==> src/rtl/pipeline_ctrl_if.sv <==
// Memory-side bus of the pipeline sequencer: IF fetch request, MEM load/store
// request, and the shared single-port SRAM. The slave modport is the
// sequencer itself; the master modport is its environment (pipeline + SRAM).
interface pipeline_ctrl_if;
    // IF stage fetch
    logic        if_req;
    logic [15:0] if_addr;
    logic [15:0] if_inst;
    logic        if_valid;
    // MEM stage load/store
    logic        mem_rd;
    logic        mem_wr;
    logic [15:0] mem_addr;
    logic [15:0] mem_wdata;
    logic [15:0] mem_rdata;
    // shared SRAM port
    logic [15:0] ram_addr;
    logic [15:0] ram_wdata;
    logic [15:0] ram_rdata;
    logic        ram_oe;
    logic        ram_we;

    modport master (
        output if_req, if_addr, mem_rd, mem_wr, mem_addr, mem_wdata, ram_rdata,
        input  if_inst, if_valid, mem_rdata, ram_addr, ram_wdata, ram_oe, ram_we
    );

    modport slave (
        input  if_req, if_addr, mem_rd, mem_wr, mem_addr, mem_wdata, ram_rdata,
        output if_inst, if_valid, mem_rdata, ram_addr, ram_wdata, ram_oe, ram_we
    );
endinterface

==> src/rtl/pipeline_ctrl.sv <==
// Pipeline sequencer and single-port SRAM arbiter for the 5-stage CPU.
// MEM accesses win over instruction fetches; each access lasts RAM_WAIT+1
// cycles and the SRAM strobes are decoded from registered state only.
// Optional feature: define PIPELINE_PERF_CNT_EN to build the two 16-bit
// stall performance counters; otherwise both counter ports read 0x0000.
module pipeline_ctrl #(
    parameter int unsigned RAM_WAIT = 1   // extra wait cycles per access, 0..7
) (
    input  logic                 clk_50MHz,
    input  logic                 rst,
    pipeline_ctrl_if.slave       bus,
    input  logic                 id_rs_en,
    input  logic                 id_rt_en,
    input  logic [3:0]           id_rs_addr,
    input  logic [3:0]           id_rt_addr,
    input  logic                 ex_load,
    input  logic [3:0]           ex_wb_addr,
    input  logic                 branch_taken,
    output logic                 stall_pc,
    output logic                 stall_if_id,
    output logic                 stall_id_ex,
    output logic                 stall_ex_mem,
    output logic                 bubble_id_ex,
    output logic                 bubble_mem_wb,
    output logic                 flush_if_id,
    output logic [15:0]          perf_mem_stall,
    output logic [15:0]          perf_lu_stall
);

    typedef enum logic [1:0] {S_IDLE, S_DATA, S_INST} state_t;

    localparam logic [2:0]  WAIT_LAST = RAM_WAIT[2:0];
    localparam logic [15:0] NOP_INST  = 16'h0800;

    state_t      state_q, state_d;
    logic [2:0]  cnt_q, cnt_d;
    logic        kill_q, kill_d;
    logic        d_we_q, d_we_d;          // latched MEM direction: 1 = store
    logic [15:0] d_addr_q, d_addr_d;
    logic [15:0] d_wdata_q, d_wdata_d;
    logic [15:0] f_addr_q, f_addr_d;
    logic [15:0] if_inst_q, if_inst_d;
    logic        if_valid_q, if_valid_d;
    logic [15:0] mem_rdata_q, mem_rdata_d;

    logic mem_req;
    logic mem_done;
    logic if_done;
    logic mem_stall;
    logic if_stall;
    logic lu;
    logic br;

    assign mem_req  = bus.mem_rd | bus.mem_wr;
    assign mem_done = (state_q == S_DATA) && (cnt_q == WAIT_LAST);
    assign if_done  = (state_q == S_INST) && (cnt_q == WAIT_LAST);

    // Hazard terms and pipeline register controls
    always_comb begin
        mem_stall = mem_req & ~mem_done;
        if_stall  = bus.if_req & ~if_done;
        lu        = ex_load & ((id_rs_en & (ex_wb_addr == id_rs_addr)) |
                               (id_rt_en & (ex_wb_addr == id_rt_addr)));
        br        = branch_taken & ~mem_stall & ~lu;

        stall_ex_mem  = mem_stall;
        stall_id_ex   = mem_stall;
        bubble_mem_wb = mem_stall;
        stall_if_id   = mem_stall | lu;
        bubble_id_ex  = lu & ~mem_stall;
        // an accepted branch always redirects the PC, even mid-fetch
        stall_pc      = mem_stall | lu | (if_stall & ~br);
        flush_if_id   = ~mem_stall & ~lu & (br | if_stall | (if_done & kill_q));
    end

    // Arbiter next-state, request latching and result capture
    always_comb begin
        // NOTE: every variable gets a default here so no path leaves one unassigned (no latch).
        state_d     = state_q;
        d_we_d      = d_we_q;
        d_addr_d    = d_addr_q;
        d_wdata_d   = d_wdata_q;
        f_addr_d    = f_addr_q;
        if_inst_d   = if_inst_q;
        if_valid_d  = 1'b0;
        mem_rdata_d = mem_rdata_q;

        unique case (state_q)
            S_IDLE: begin
                if (mem_req) begin
                    state_d   = S_DATA;
                    d_we_d    = bus.mem_wr;
                    d_addr_d  = bus.mem_addr;
                    d_wdata_d = bus.mem_wdata;
                end else if (bus.if_req) begin
                    state_d  = S_INST;
                    f_addr_d = bus.if_addr;
                end
            end
            S_DATA: begin
                if (mem_done) begin
                    if (!d_we_q) mem_rdata_d = bus.ram_rdata;
                    if (bus.if_req) begin
                        state_d  = S_INST;
                        f_addr_d = bus.if_addr;
                    end else begin
                        state_d = S_IDLE;
                    end
                end
            end
            S_INST: begin
                // a fetch in flight always runs to completion
                if (if_done) begin
                    if_inst_d  = bus.ram_rdata;
                    if_valid_d = ~kill_q;
                    if (mem_req) begin
                        state_d   = S_DATA;
                        d_we_d    = bus.mem_wr;
                        d_addr_d  = bus.mem_addr;
                        d_wdata_d = bus.mem_wdata;
                    end else begin
                        state_d = S_IDLE;
                    end
                end
            end
            default: state_d = S_IDLE;
        endcase

        // wait counter restarts on every state entry
        if (state_d != state_q || state_q == S_IDLE) cnt_d = 3'd0;
        else                                         cnt_d = cnt_q + 3'd1;

        // a branch accepted mid-fetch marks that fetch as wrong-path
        if (if_done)                          kill_d = 1'b0;
        else if (br && state_q == S_INST)     kill_d = 1'b1;
        else                                  kill_d = kill_q;
    end

    // State and datapath registers with synchronous reset
    always_ff @(posedge clk_50MHz) begin
        // NOTE: sequential state uses <= so all flops update from pre-edge values.
        if (rst) begin
            state_q     <= S_IDLE;
            cnt_q       <= 3'd0;
            kill_q      <= 1'b0;
            d_we_q      <= 1'b0;
            d_addr_q    <= 16'h0000;
            d_wdata_q   <= 16'h0000;
            f_addr_q    <= 16'h0000;
            if_inst_q   <= NOP_INST;
            if_valid_q  <= 1'b0;
            mem_rdata_q <= 16'h0000;
        end else begin
            state_q     <= state_d;
            cnt_q       <= cnt_d;
            kill_q      <= kill_d;
            d_we_q      <= d_we_d;
            d_addr_q    <= d_addr_d;
            d_wdata_q   <= d_wdata_d;
            f_addr_q    <= f_addr_d;
            if_inst_q   <= if_inst_d;
            if_valid_q  <= if_valid_d;
            mem_rdata_q <= mem_rdata_d;
        end
    end

    // SRAM strobes decoded from registered state only (Moore)
    always_comb begin
        bus.ram_addr  = 16'h0000;
        bus.ram_wdata = 16'h0000;
        bus.ram_oe    = 1'b0;
        bus.ram_we    = 1'b0;
        unique case (state_q)
            S_DATA: begin
                bus.ram_addr = d_addr_q;
                if (d_we_q) begin
                    bus.ram_we    = 1'b1;
                    bus.ram_wdata = d_wdata_q;
                end else begin
                    bus.ram_oe = 1'b1;
                end
            end
            S_INST: begin
                bus.ram_addr = f_addr_q;
                bus.ram_oe   = 1'b1;
            end
            default: ;
        endcase
    end

    assign bus.if_inst   = if_inst_q;
    assign bus.if_valid  = if_valid_q;
    assign bus.mem_rdata = mem_rdata_q;

`ifdef PIPELINE_PERF_CNT_EN
    logic [15:0] perf_mem_q, perf_mem_d;
    logic [15:0] perf_lu_q, perf_lu_d;

    // Stall counters, wrapping at 16 bits
    always_comb begin
        perf_mem_d = perf_mem_q + (mem_stall ? 16'd1 : 16'd0);
        perf_lu_d  = perf_lu_q + ((lu & ~mem_stall) ? 16'd1 : 16'd0);
    end

    // Counter registers, cleared by reset
    always_ff @(posedge clk_50MHz) begin
        if (rst) begin
            perf_mem_q <= 16'h0000;
            perf_lu_q  <= 16'h0000;
        end else begin
            perf_mem_q <= perf_mem_d;
            perf_lu_q  <= perf_lu_d;
        end
    end

    assign perf_mem_stall = perf_mem_q;
    assign perf_lu_stall  = perf_lu_q;
`else
    assign perf_mem_stall = 16'h0000;
    assign perf_lu_stall  = 16'h0000;
`endif

endmodule
==> src/flat_wrapper.sv <==
// flat-port wrapper written by rule: the top's interface ports become plain ports
module pipeline_ctrl_flat 
#(
    parameter int unsigned RAM_WAIT = 1                                        
)
  (clk_50MHz, rst, id_rs_en, id_rt_en, id_rs_addr, id_rt_addr, ex_load, ex_wb_addr, branch_taken, stall_pc, stall_if_id, stall_id_ex, stall_ex_mem, bubble_id_ex, bubble_mem_wb, flush_if_id, perf_mem_stall, perf_lu_stall, bus_if_req, bus_if_addr, bus_mem_rd, bus_mem_wr, bus_mem_addr, bus_mem_wdata, bus_ram_rdata, bus_if_inst, bus_if_valid, bus_mem_rdata, bus_ram_addr, bus_ram_wdata, bus_ram_oe, bus_ram_we);
  pipeline_ctrl_if bus_i ();
  input  logic clk_50MHz;
  input  logic rst;
  input  logic id_rs_en;
  input  logic id_rt_en;
  input  logic [3:0] id_rs_addr;
  input  logic [3:0] id_rt_addr;
  input  logic ex_load;
  input  logic [3:0] ex_wb_addr;
  input  logic branch_taken;
  output logic stall_pc;
  output logic stall_if_id;
  output logic stall_id_ex;
  output logic stall_ex_mem;
  output logic bubble_id_ex;
  output logic bubble_mem_wb;
  output logic flush_if_id;
  output logic [15:0] perf_mem_stall;
  output logic [15:0] perf_lu_stall;
  input wire logic [$bits(bus_i.if_req)-1:0] bus_if_req;
  input wire logic [$bits(bus_i.if_addr)-1:0] bus_if_addr;
  input wire logic [$bits(bus_i.mem_rd)-1:0] bus_mem_rd;
  input wire logic [$bits(bus_i.mem_wr)-1:0] bus_mem_wr;
  input wire logic [$bits(bus_i.mem_addr)-1:0] bus_mem_addr;
  input wire logic [$bits(bus_i.mem_wdata)-1:0] bus_mem_wdata;
  input wire logic [$bits(bus_i.ram_rdata)-1:0] bus_ram_rdata;
  output wire logic [$bits(bus_i.if_inst)-1:0] bus_if_inst;
  output wire logic [$bits(bus_i.if_valid)-1:0] bus_if_valid;
  output wire logic [$bits(bus_i.mem_rdata)-1:0] bus_mem_rdata;
  output wire logic [$bits(bus_i.ram_addr)-1:0] bus_ram_addr;
  output wire logic [$bits(bus_i.ram_wdata)-1:0] bus_ram_wdata;
  output wire logic [$bits(bus_i.ram_oe)-1:0] bus_ram_oe;
  output wire logic [$bits(bus_i.ram_we)-1:0] bus_ram_we;
  assign bus_i.if_req = bus_if_req;
  assign bus_i.if_addr = bus_if_addr;
  assign bus_i.mem_rd = bus_mem_rd;
  assign bus_i.mem_wr = bus_mem_wr;
  assign bus_i.mem_addr = bus_mem_addr;
  assign bus_i.mem_wdata = bus_mem_wdata;
  assign bus_i.ram_rdata = bus_ram_rdata;
  assign bus_if_inst = bus_i.if_inst;
  assign bus_if_valid = bus_i.if_valid;
  assign bus_mem_rdata = bus_i.mem_rdata;
  assign bus_ram_addr = bus_i.ram_addr;
  assign bus_ram_wdata = bus_i.ram_wdata;
  assign bus_ram_oe = bus_i.ram_oe;
  assign bus_ram_we = bus_i.ram_we;
  pipeline_ctrl #(.RAM_WAIT(RAM_WAIT)) u_core (.clk_50MHz(clk_50MHz), .rst(rst), .bus(bus_i), .id_rs_en(id_rs_en), .id_rt_en(id_rt_en), .id_rs_addr(id_rs_addr), .id_rt_addr(id_rt_addr), .ex_load(ex_load), .ex_wb_addr(ex_wb_addr), .branch_taken(branch_taken), .stall_pc(stall_pc), .stall_if_id(stall_if_id), .stall_id_ex(stall_id_ex), .stall_ex_mem(stall_ex_mem), .bubble_id_ex(bubble_id_ex), .bubble_mem_wb(bubble_mem_wb), .flush_if_id(flush_if_id), .perf_mem_stall(perf_mem_stall), .perf_lu_stall(perf_lu_stall));
endmodule
==> config.mk <==
export PLATFORM = ihp-sg13g2
export DESIGN_NAME = pipeline_ctrl_flat
export DESIGN_NICKNAME = d
export VERILOG_FILES = /design/src/rtl/pipeline_ctrl_if.sv /design/src/rtl/pipeline_ctrl.sv /design/src/flat_wrapper.sv
export SDC_FILE = /design/constraint.sdc
export NUM_CORES = 1
export LEC_CHECK = 0
export BUFFER_PORTS_ARGS = -buffer_cell sg13g2_buf_2
export CAP_MARGIN = 20
export CELL_PAD_IN_SITES_DETAIL_PLACEMENT = 0
export CELL_PAD_IN_SITES_GLOBAL_PLACEMENT = 1
export CORE_MARGIN = 35
export CORE_UTILIZATION = 34
export CTS_BUF_LIST = sg13g2_buf_16
export CTS_CLUSTER_SIZE = 8
export DETAILED_ROUTE_END_ITERATION = 6
export PLACE_DENSITY = 0.73
export SYNTH_ARGS = -nofsm -noshare
export SYNTH_HDL_FRONTEND = slang
export SYNTH_SLANG_ARGS = --single-unit
==> constraint.sdc <==
create_clock -name clk_50MHz -period 1.1 [get_ports clk_50MHz]
set_input_delay 0 -clock clk_50MHz [delete_from_list [all_inputs] [get_ports clk_50MHz]]
set_output_delay 0 -clock clk_50MHz [all_outputs]
set_load 0.01 [all_outputs]
==> ihp-sg13g2_excerpts/config.mk <==
# From ihp-sg13g2/config.mk (excerpt)
# The design's config.mk overrides what is set with ?=.
export DONT_USE_CELLS += \
sg13g2_lgcp_1 \
sg13g2_sighold \
sg13g2_slgcp_1 \
sg13g2_dfrbp_2
export IO_PLACER_V ?= Metal2
export IO_PLACER_H ?= Metal3
export CORE_MARGIN ?= 17.5
export PLACE_DENSITY ?= 0.65
export MIN_ROUTING_LAYER    ?= Metal2
export MAX_ROUTING_LAYER    ?= Metal5
==> ihp-sg13g2_excerpts/tech.lef <==
# From ihp-sg13g2/lef/sg13g2_tech.lef (excerpt)
LAYER Metal1
  TYPE ROUTING ;
  DIRECTION HORIZONTAL ;
  PITCH 0.42 ;
  WIDTH 0.16 ;
END Metal1
LAYER Metal2
  TYPE ROUTING ;
  DIRECTION VERTICAL ;
  PITCH 0.48 ;
  WIDTH 0.20 ;
END Metal2
LAYER Metal3
  TYPE ROUTING ;
  DIRECTION HORIZONTAL ;
  PITCH 0.42 ;
  WIDTH 0.20 ;
END Metal3
LAYER Metal4
  TYPE ROUTING ;
  DIRECTION VERTICAL ;
  PITCH 0.48 ;
  WIDTH 0.20 ;
END Metal4
LAYER Metal5
  TYPE ROUTING ;
  DIRECTION HORIZONTAL ;
  PITCH 0.42 ;
  WIDTH 0.20 ;
END Metal5
# From ihp-sg13g2/lef/sg13g2_stdcell.lef (excerpt)
SITE CoreSite
  CLASS CORE ;
  SIZE 0.48 BY 3.78 ;
END CoreSite
==> ihp-sg13g2_excerpts/setRC.tcl <==
# From ihp-sg13g2/setRC.tcl (excerpt)
# Resistance in kohm and capacitance in pF, per um of wire. Final timing uses extracted values instead.
set_layer_rc -layer Metal2 -resistance 2.53519E-03 -capacitance 1.69121E-04
set_layer_rc -layer Metal3 -resistance 1.54329E-03 -capacitance 1.82832E-04
set_layer_rc -layer Metal4 -resistance 6.31424E-04 -capacitance 1.66454E-04
set_layer_rc -layer Metal5 -resistance 6.84051E-04 -capacitance 8.57431E-05
set_wire_rc -signal -resistance 2.07259E-03 -capacitance 1.73072E-04
set_wire_rc -clock -resistance 2.48603E-03 -capacitance 1.44812E-04
==> ihp-sg13g2_excerpts/cells.lib <==
/* Excerpt of the cell library that the flow read, with its values unchanged. It holds, for a
   selection of cell families, the type with the most total area after synthesis. It also covers
   part of the worst setup path after layout. Delay tables are given for some arcs of that path, cut
   to the rows and columns near its slews and loads. Of an arc's conditions, only those that set its
   delay on the path are kept. Everything else is left out. */
/* ihp-sg13g2/lib/sg13g2_stdcell_typ_1p20V_25C.lib */
library (sg13g2_stdcell_typ_1p20V_25C) {
  delay_model : table_lookup;
  capacitive_load_unit (1,pf);
  leakage_power_unit : "1pW";
  time_unit : "1ns";
  voltage_unit : "1V";
  input_threshold_pct_fall : 50;
  input_threshold_pct_rise : 50;
  nom_temperature : 25;
  nom_voltage : 1.2;
  output_threshold_pct_fall : 50;
  output_threshold_pct_rise : 50;
  slew_lower_threshold_pct_fall : 20;
  slew_lower_threshold_pct_rise : 20;
  slew_upper_threshold_pct_fall : 80;
  slew_upper_threshold_pct_rise : 80;
  operating_conditions (sg13g2_stdcell_typ_1p20V_25C) {
    process : 1;
    temperature : 25;
    voltage : 1.2;
  }
  lu_table_template (TIMING_DELAY_7x7ds1) {
    variable_1 : input_net_transition;
    variable_2 : total_output_net_capacitance;
  }
  cell (sg13g2_a21oi_1) {
    area : 9.072;
    cell_leakage_power : 114.477;
    pin (Y) {
      direction : "output";
      function : "!((A1*A2)+B1)";
    }
    pin (A1) {
      direction : "input";
      capacitance : 0.00301392;
    }
    pin (A2) {
      direction : "input";
      capacitance : 0.00304949;
    }
    pin (B1) {
      direction : "input";
      capacitance : 0.00287829;
    }
  }
  cell (sg13g2_a21oi_2) {
    area : 14.5152;
    pin (Y) {
      direction : "output";
      function : "!((A1*A2)+B1)";
      timing () {
        related_pin : "B1";
        timing_sense : negative_unate;
        timing_type : combinational;
        when : "(A1 * !A2)";
        cell_rise (TIMING_DELAY_7x7ds1) {
          index_1 ("0.0186, 0.0966");
          index_2 ("0.001, 0.0468, 0.078");
          values ( \
            "0.0401992, 0.177198, 0.267732", \
            "0.0660543, 0.212434, 0.303201" \
          );
        }
      }
    }
    pin (A1) {
      direction : "input";
      capacitance : 0.00581304;
    }
    pin (A2) {
      direction : "input";
      capacitance : 0.00608028;
    }
    pin (B1) {
      direction : "input";
      capacitance : 0.00564011;
    }
  }
  cell (sg13g2_and2_1) {
    area : 9.072;
    cell_leakage_power : 137.61;
    pin (X) {
      direction : "output";
      function : "(A*B)";
    }
    pin (A) {
      direction : "input";
      capacitance : 0.00254256;
    }
    pin (B) {
      direction : "input";
      capacitance : 0.00253612;
    }
  }
  cell (sg13g2_buf_1) {
    area : 7.2576;
    cell_leakage_power : 110.317;
    pin (X) {
      direction : "output";
      function : "A";
      timing () {
        related_pin : "A";
        timing_sense : positive_unate;
        timing_type : combinational;
        cell_fall (TIMING_DELAY_7x7ds1) {
          index_1 ("0.0186, 0.0966, 0.174");
          index_2 ("0.001, 0.0234, 0.039");
          values ( \
            "0.0526983, 0.107891, 0.142774", \
            "0.0854813, 0.142136, 0.177085", \
            "0.105421, 0.163464, 0.198522" \
          );
        }
      }
    }
    pin (A) {
      direction : "input";
      capacitance : 0.00226339;
    }
  }
  cell (sg13g2_buf_8) {
    area : 23.5872;
    pin (X) {
      direction : "output";
      function : "A";
      timing () {
        related_pin : "A";
        timing_sense : positive_unate;
        timing_type : combinational;
        cell_rise (TIMING_DELAY_7x7ds1) {
          index_1 ("0.0186, 0.0966");
          index_2 ("0.001, 0.1872");
          values ( \
            "0.0558704, 0.128711", \
            "0.0936785, 0.167695" \
          );
        }
      }
    }
    pin (A) {
      direction : "input";
      capacitance : 0.00856578;
    }
  }
  cell (sg13g2_dfrbpq_1) {
    area : 48.9888;
    cell_leakage_power : 510.516;
    pin (Q) {
      direction : "output";
      function : "IQ";
    }
    pin (CLK) {
      direction : "input";
      capacitance : 0.00276968;
    }
    pin (D) {
      direction : "input";
      capacitance : 0.00141962;
    }
    pin (RESET_B) {
      direction : "input";
      capacitance : 0.00508666;
    }
    ff (IQ,IQN) {
      clear : "RESET_B'";
      clocked_on : "CLK";
      next_state : "D";
    }
  }
  cell (sg13g2_dfrbpq_2) {
    area : 50.8032;
    pin (Q) {
      direction : "output";
      function : "IQ";
      timing () {
        related_pin : "CLK";
        timing_sense : non_unate;
        timing_type : rising_edge;
        cell_fall (TIMING_DELAY_7x7ds1) {
          index_1 ("0.0186, 0.0966");
          index_2 ("0.001, 0.0468");
          values ( \
            "0.166796, 0.229169", \
            "0.204373, 0.266674" \
          );
        }
      }
    }
    pin (CLK) {
      direction : "input";
      capacitance : 0.00277906;
    }
    pin (D) {
      direction : "input";
      capacitance : 0.00142328;
    }
    pin (RESET_B) {
      direction : "input";
      capacitance : 0.00513072;
    }
    ff (IQ,IQN) {
      clear : "RESET_B'";
      clocked_on : "CLK";
      next_state : "D";
    }
  }
  cell (sg13g2_nand2_1) {
    area : 7.2576;
    cell_leakage_power : 81.2456;
    pin (Y) {
      direction : "output";
      function : "!(A*B)";
    }
    pin (A) {
      direction : "input";
      capacitance : 0.00288593;
    }
    pin (B) {
      direction : "input";
      capacitance : 0.00297812;
    }
  }
  cell (sg13g2_nand2b_1) {
    area : 9.072;
    pin (Y) {
      direction : "output";
      function : "!(!A_N*B)";
      timing () {
        related_pin : "A_N";
        timing_sense : positive_unate;
        timing_type : combinational;
        cell_fall (TIMING_DELAY_7x7ds1) {
          index_1 ("0.0186, 0.0966");
          index_2 ("0.001, 0.0234");
          values ( \
            "0.0626503, 0.158686", \
            "0.0948581, 0.191487" \
          );
        }
      }
    }
    pin (A_N) {
      direction : "input";
      capacitance : 0.00224218;
    }
    pin (B) {
      direction : "input";
      capacitance : 0.00302537;
    }
  }
  cell (sg13g2_nor2_2) {
    area : 10.8864;
    pin (Y) {
      direction : "output";
      function : "!(A+B)";
      timing () {
        related_pin : "B";
        timing_sense : negative_unate;
        timing_type : combinational;
        cell_fall (TIMING_DELAY_7x7ds1) {
          index_1 ("0.0186, 0.0966");
          index_2 ("0.001, 0.0234");
          values ( \
            "0.0197571, 0.0476104", \
            "0.0386333, 0.0870498" \
          );
        }
      }
    }
    pin (A) {
      direction : "input";
      capacitance : 0.00580332;
    }
    pin (B) {
      direction : "input";
      capacitance : 0.00560432;
    }
  }
}
-- Use of the excerpt's cells after synthesis
- instances and area (cell type ; number ; area (um^2)):
    dfrbpq_1 ; 88 ; 4311.0
    nand2_1 ; 144 ; 1045.1
    a21oi_1 ; 65 ; 589.7
    buf_1 ; 56 ; 406.4
    a21oi_2 ; 21 ; 304.8
    and2_1 ; 19 ; 172.4
    buf_8 ; 3 ; 70.8
    nand2b_1 ; 6 ; 54.4
    nor2_2 ; 1 ; 10.9
    types not in the excerpt (24) ; 109 ; 1091.6
    all cells ; 512 ; 8057.1

-- Slew, load and delay along the final worst setup path
Loads are pin plus wire capacitance. Wire resistance can move a delay away from a plain table lookup.
- path type: reg-to-output
- clock arrival at the launching flip-flop: 0.2159 ns
- arcs (cell type ; pins ; transitions ; wire delay to the input (ns) ; input transition (ns) ; load capacitance (pF) ; cell delay (ns)):
    dfrbpq_2 ; CLK -> Q ; rise -> fall ; 0.0000 ; 0.0235 ; 0.0172 ; 0.1911
    nand2b_1 ; A_N -> Y ; fall -> fall ; 0.0002 ; 0.0392 ; 0.0091 ; 0.1058
    buf_1 ; A -> X ; fall -> fall ; 0.0001 ; 0.0654 ; 0.0081 ; 0.0900
    nor3_2 ; C -> Y ; fall -> rise ; 0.0001 ; 0.0350 ; 0.0094 ; 0.0895
    buf_8 ; A -> X ; rise -> rise ; 0.0001 ; 0.0964 ; 0.0286 ; 0.1045
    buf_16 ; A -> X ; rise -> rise ; 0.0003 ; 0.0304 ; 0.0223 ; 0.0659
    nor2_2 ; B -> Y ; rise -> fall ; 0.0003 ; 0.0200 ; 0.0066 ; 0.0272
    a21oi_2 ; B1 -> Y ; fall -> rise ; 0.0001 ; 0.0345 ; 0.0075 ; 0.0650
    a21oi_2 ; A1 -> Y ; rise -> fall ; 0.0001 ; 0.0577 ; 0.0044 ; 0.0576
    buf_2 ; A -> X ; fall -> fall ; 0.0000 ; 0.0393 ; 0.0175 ; 0.0927
- arrival: 1.1071 ns
- data required time: 1.1000 ns
- slack: -0.0071 ns

==> results.toml <==
[outcome]
status = "finished, violations left"
violations = "fanout limit, setup timing"

[critical_path]
critPathMaxStageDelay_ns = 0.19
reg2reg_depth = 8
worstSetupStartpoint = "u_core.cnt_q[1]"
rrSetupSlack_ns = 0
path_max_fanout = 4
crit_top_cell = "a21oi_2"
crit_type = "register to primary output"
critical_path_buf_inv_count = 4
critPathLaunchType = "register"
crit_chain = "nand2b_1 -> buf_1 -> nor3_2 -> buf_8 -> buf_16 -> nor2_2 -> a21oi_2 -> a21oi_2 -> buf_2"
cp-end-kind = "primary output"
r2r-start = "u_core.cnt_q[1]"
cp.required_ns = 1.10
crit_slowest_cell = "dfrbpq_2"
cp.depth = 9
cp_data_arrival_time_ns = 1.11
reg2reg_to = "u_core.d_addr_q[11]"
crit_family = "buffers and inverters"

[clock_tree]
cts_sinks = 88
cts_tree = "done"
clock-root-buffer = "buf_16"
clock_path_buffers = 2
clk_latency_ns = 0.22
numCtsBuffers = 17
htree_levels = 4
clk_pin_slew_ns = 0.02

[final_layout]
drive_gt1_share_pct = 40.1
nets = 995
mostFrequentLayoutCells = "buf_2 (171), nand2_1 (91), tiehi (88)"
fin_cells = 923
diodes = 0
fill_cells = 1182
final_common_cell = "buf_2"
synthToLayoutAreaGrowth_pct = 69.8

[yosys]
synth.avg_cell_area_sq_um = 15.7
synthMuxAreaShare_pct = 0.225
synth_comb_area_leader = "simple AND/OR/NAND/NOR gates"
synth-xor-area-share_pct = 1.62
yosys_register_bits = 88
yosysWarningCount = 1
synth_compound_area_share_pct = 14.1
synth-simple-area-share_pct = 21.9
yosysUniqueCellTypes = 33
ys_seq_area_share_pct = 53.5
netlist_area_sq_um = 8060
synth_cells = 512

[timing]
finClkSkew_ns = 0.00987
finalHoldViolCount = 0
setup-tns-final_ns = -0.0132
slew_headroom_pct = 89.8
drv_fanout = 1
finalSetupViolCount = 2
worst_slack_ns = -0.00708
tightest_slew_ns = 0.255
maxSlewViolCount = 0
min_period_ns = 1.11
fin_crit_sh_pct = 101
rsz0062_at_grt = "yes"
maxClockFrequency_mhz = 903

[floorplan]
die-area_sq_um = 50200
nWellTaps = 0
initial_core_util_pct = 35.6
ioPinCount = 191
core_area_sq_um = 22600
row_count = 39
die_h_microns = 224
die_x_microns = 224

[hold_path]
hold_class = "input port to register"
min_from = "bus_mem_rd"
min_delay_path_depth = 4
min_to = "u_core.d_we_q"

[drt]
firstDrtPassIters = 5
drc = 0
dr.first_iter.drc_count = 176
wl_per_cell_microns = 27.6
num_vias = 4462
wl_microns = 25500
viasPerCell = 4.83
postRouteAntennaNets = 0

[placed_design]
port_buffers = 158
place_congestion = 0.582
hpwl_microns = 20200
dp_cells = 793
place_worst_setup_slack_ns = -0.0453

[grt]
grt_overflow = 0
antenna_found_initial = 0
grt_pass1_vias = 4771
grt_usage_pct = 6.40
grt_pass1_wl_microns = 35800
grt_max_degree = 17

[power_and_ir_drop]
vdd_ir_drop_max_v = 0.0434
power.leakage_nw = 681
pwr_density_cell_nw_per_um2 = 672

[run]
cap_violations = 0
per-layer routing:
metal | vias up | GRT usage, % | part of all wire, % | wire length, microns
Metal1 | 2390 | - | - | -
Metal4 | 2 | 0 | 1.8 | 450
Metal3 | 67 | 10.2 | 43 | 11000
Metal5 | - | 0 | 0.024 | 6
Metal2 | 2003 | 16.0 | 55 | 14000
worst max-delay path by stage:
stage                          endpoint  slack (ns)
global route                   stall_pc       -0.12
detailed placement  u_core.d_wdata_q[9]       -0.05
CTS                            stall_pc       -0.03
finish                      flush_if_id      -0.007
floorplan           u_core.f_addr_q[10]       -0.01
global placement    u_core.d_wdata_q[9]       0.001
metrics by stage:
step	hold WS (ns)	util (%)	power [mW]	instance area, sq um
final	0.0792	60.4	9.20	13700
after global routing	0.0753	60.4	9.48	13700
after CTS	0.0669	55.6	8.89	12600
after detailed placement	0.175	46.1	5.38	10400
after global placement	0.172	46.1	5.36	10400
after floorplan	0.0992	-	5.06	9000
worst register-to-register path: cells and delay by family (launching register included):
family | cells | stage delay, ns
buffers and inverters | 3 | 0.33
DFF | 1 | 0.19
and+or+nand+nor | 3 | 0.26
AOI/OAI and AO/OA | 2 | 0.20
where the power goes:
| part | internal [mW] | total [mW] | switching [mW] |
|---|---|---|---|
| logic | 0.716 | 1.30 | 0.582 |
| registers | 4.53 | 4.59 | 0.0618 |
| clock network | 2.27 | 3.31 | 1.04 |
flip-flops by register name, indices dropped and copies added, names as in the netlist, 2 cells and up:
signal	count
u_core.bus.if_inst	16
u_core.bus.mem_rdata	16
u_core.cnt_q	3
u_core.d_addr_q	16
u_core.d_wdata_q	16
u_core.f_addr_q	16
u_core.state_q	2
cells in the mapped netlist (all sizes together):
| library cell | instances | share of area [%] |
|---|---|---|
| a21o | 1 | 0.16 |
| and3 | 3 | 0.47 |
| a221oi | 1 | 0.18 |
| nor2b | 6 | 0.72 |
| nand3b | 1 | 0.16 |
| nand2 | 164 | 16 |
| inv | 21 | 1.4 |
| nand2b | 6 | 0.68 |
| or2 | 4 | 0.45 |
| nor3 | 4 | 0.54 |
| a21oi | 86 | 11 |
| mux2 | 1 | 0.23 |
| xnor2 | 3 | 0.54 |
| o21ai | 2 | 0.23 |
| a22oi | 18 | 2.4 |
| tiehi | 1 | 0.090 |
| tielo | 1 | 0.090 |
| and2 | 19 | 2.1 |
| buf | 67 | 7.1 |
| nand4 | 1 | 0.14 |
| nand3 | 3 | 0.34 |
| dfrbpq | 88 | 54 |
| nor2 | 4 | 0.41 |
| or3 | 1 | 0.16 |
| xor2 | 6 | 1.1 |
cells by family after synthesis:
group | count (synthesis)
AO/OA/AOI/OAI | 108
AND/OR/NAND/NOR | 216
flip-flops | 88
multiplexers | 1
buffers and inverters | 88
other | 2
XOR/XNOR | 9
final cells by class:
class,count,area (sq um),share of cell area [%]
tie cells,120,871,6.37
repair buffers,328,4090,29.9
clock inverters,15,81.6,0.597
clock buffers,17,771,5.64
flip-flops and latches,88,4320,31.6
multi-input cells,334,3430,25.1
inverters,21,116,0.849
repair_timing:
action	CTS	global route
resized for setup	27	151
hold endpoints to repair	83	0
hold buffers	67	0
pin swaps	5	60
setup endpoints to repair	53	114
setup buffers	9	23
(Power assumes the default switching activity.)
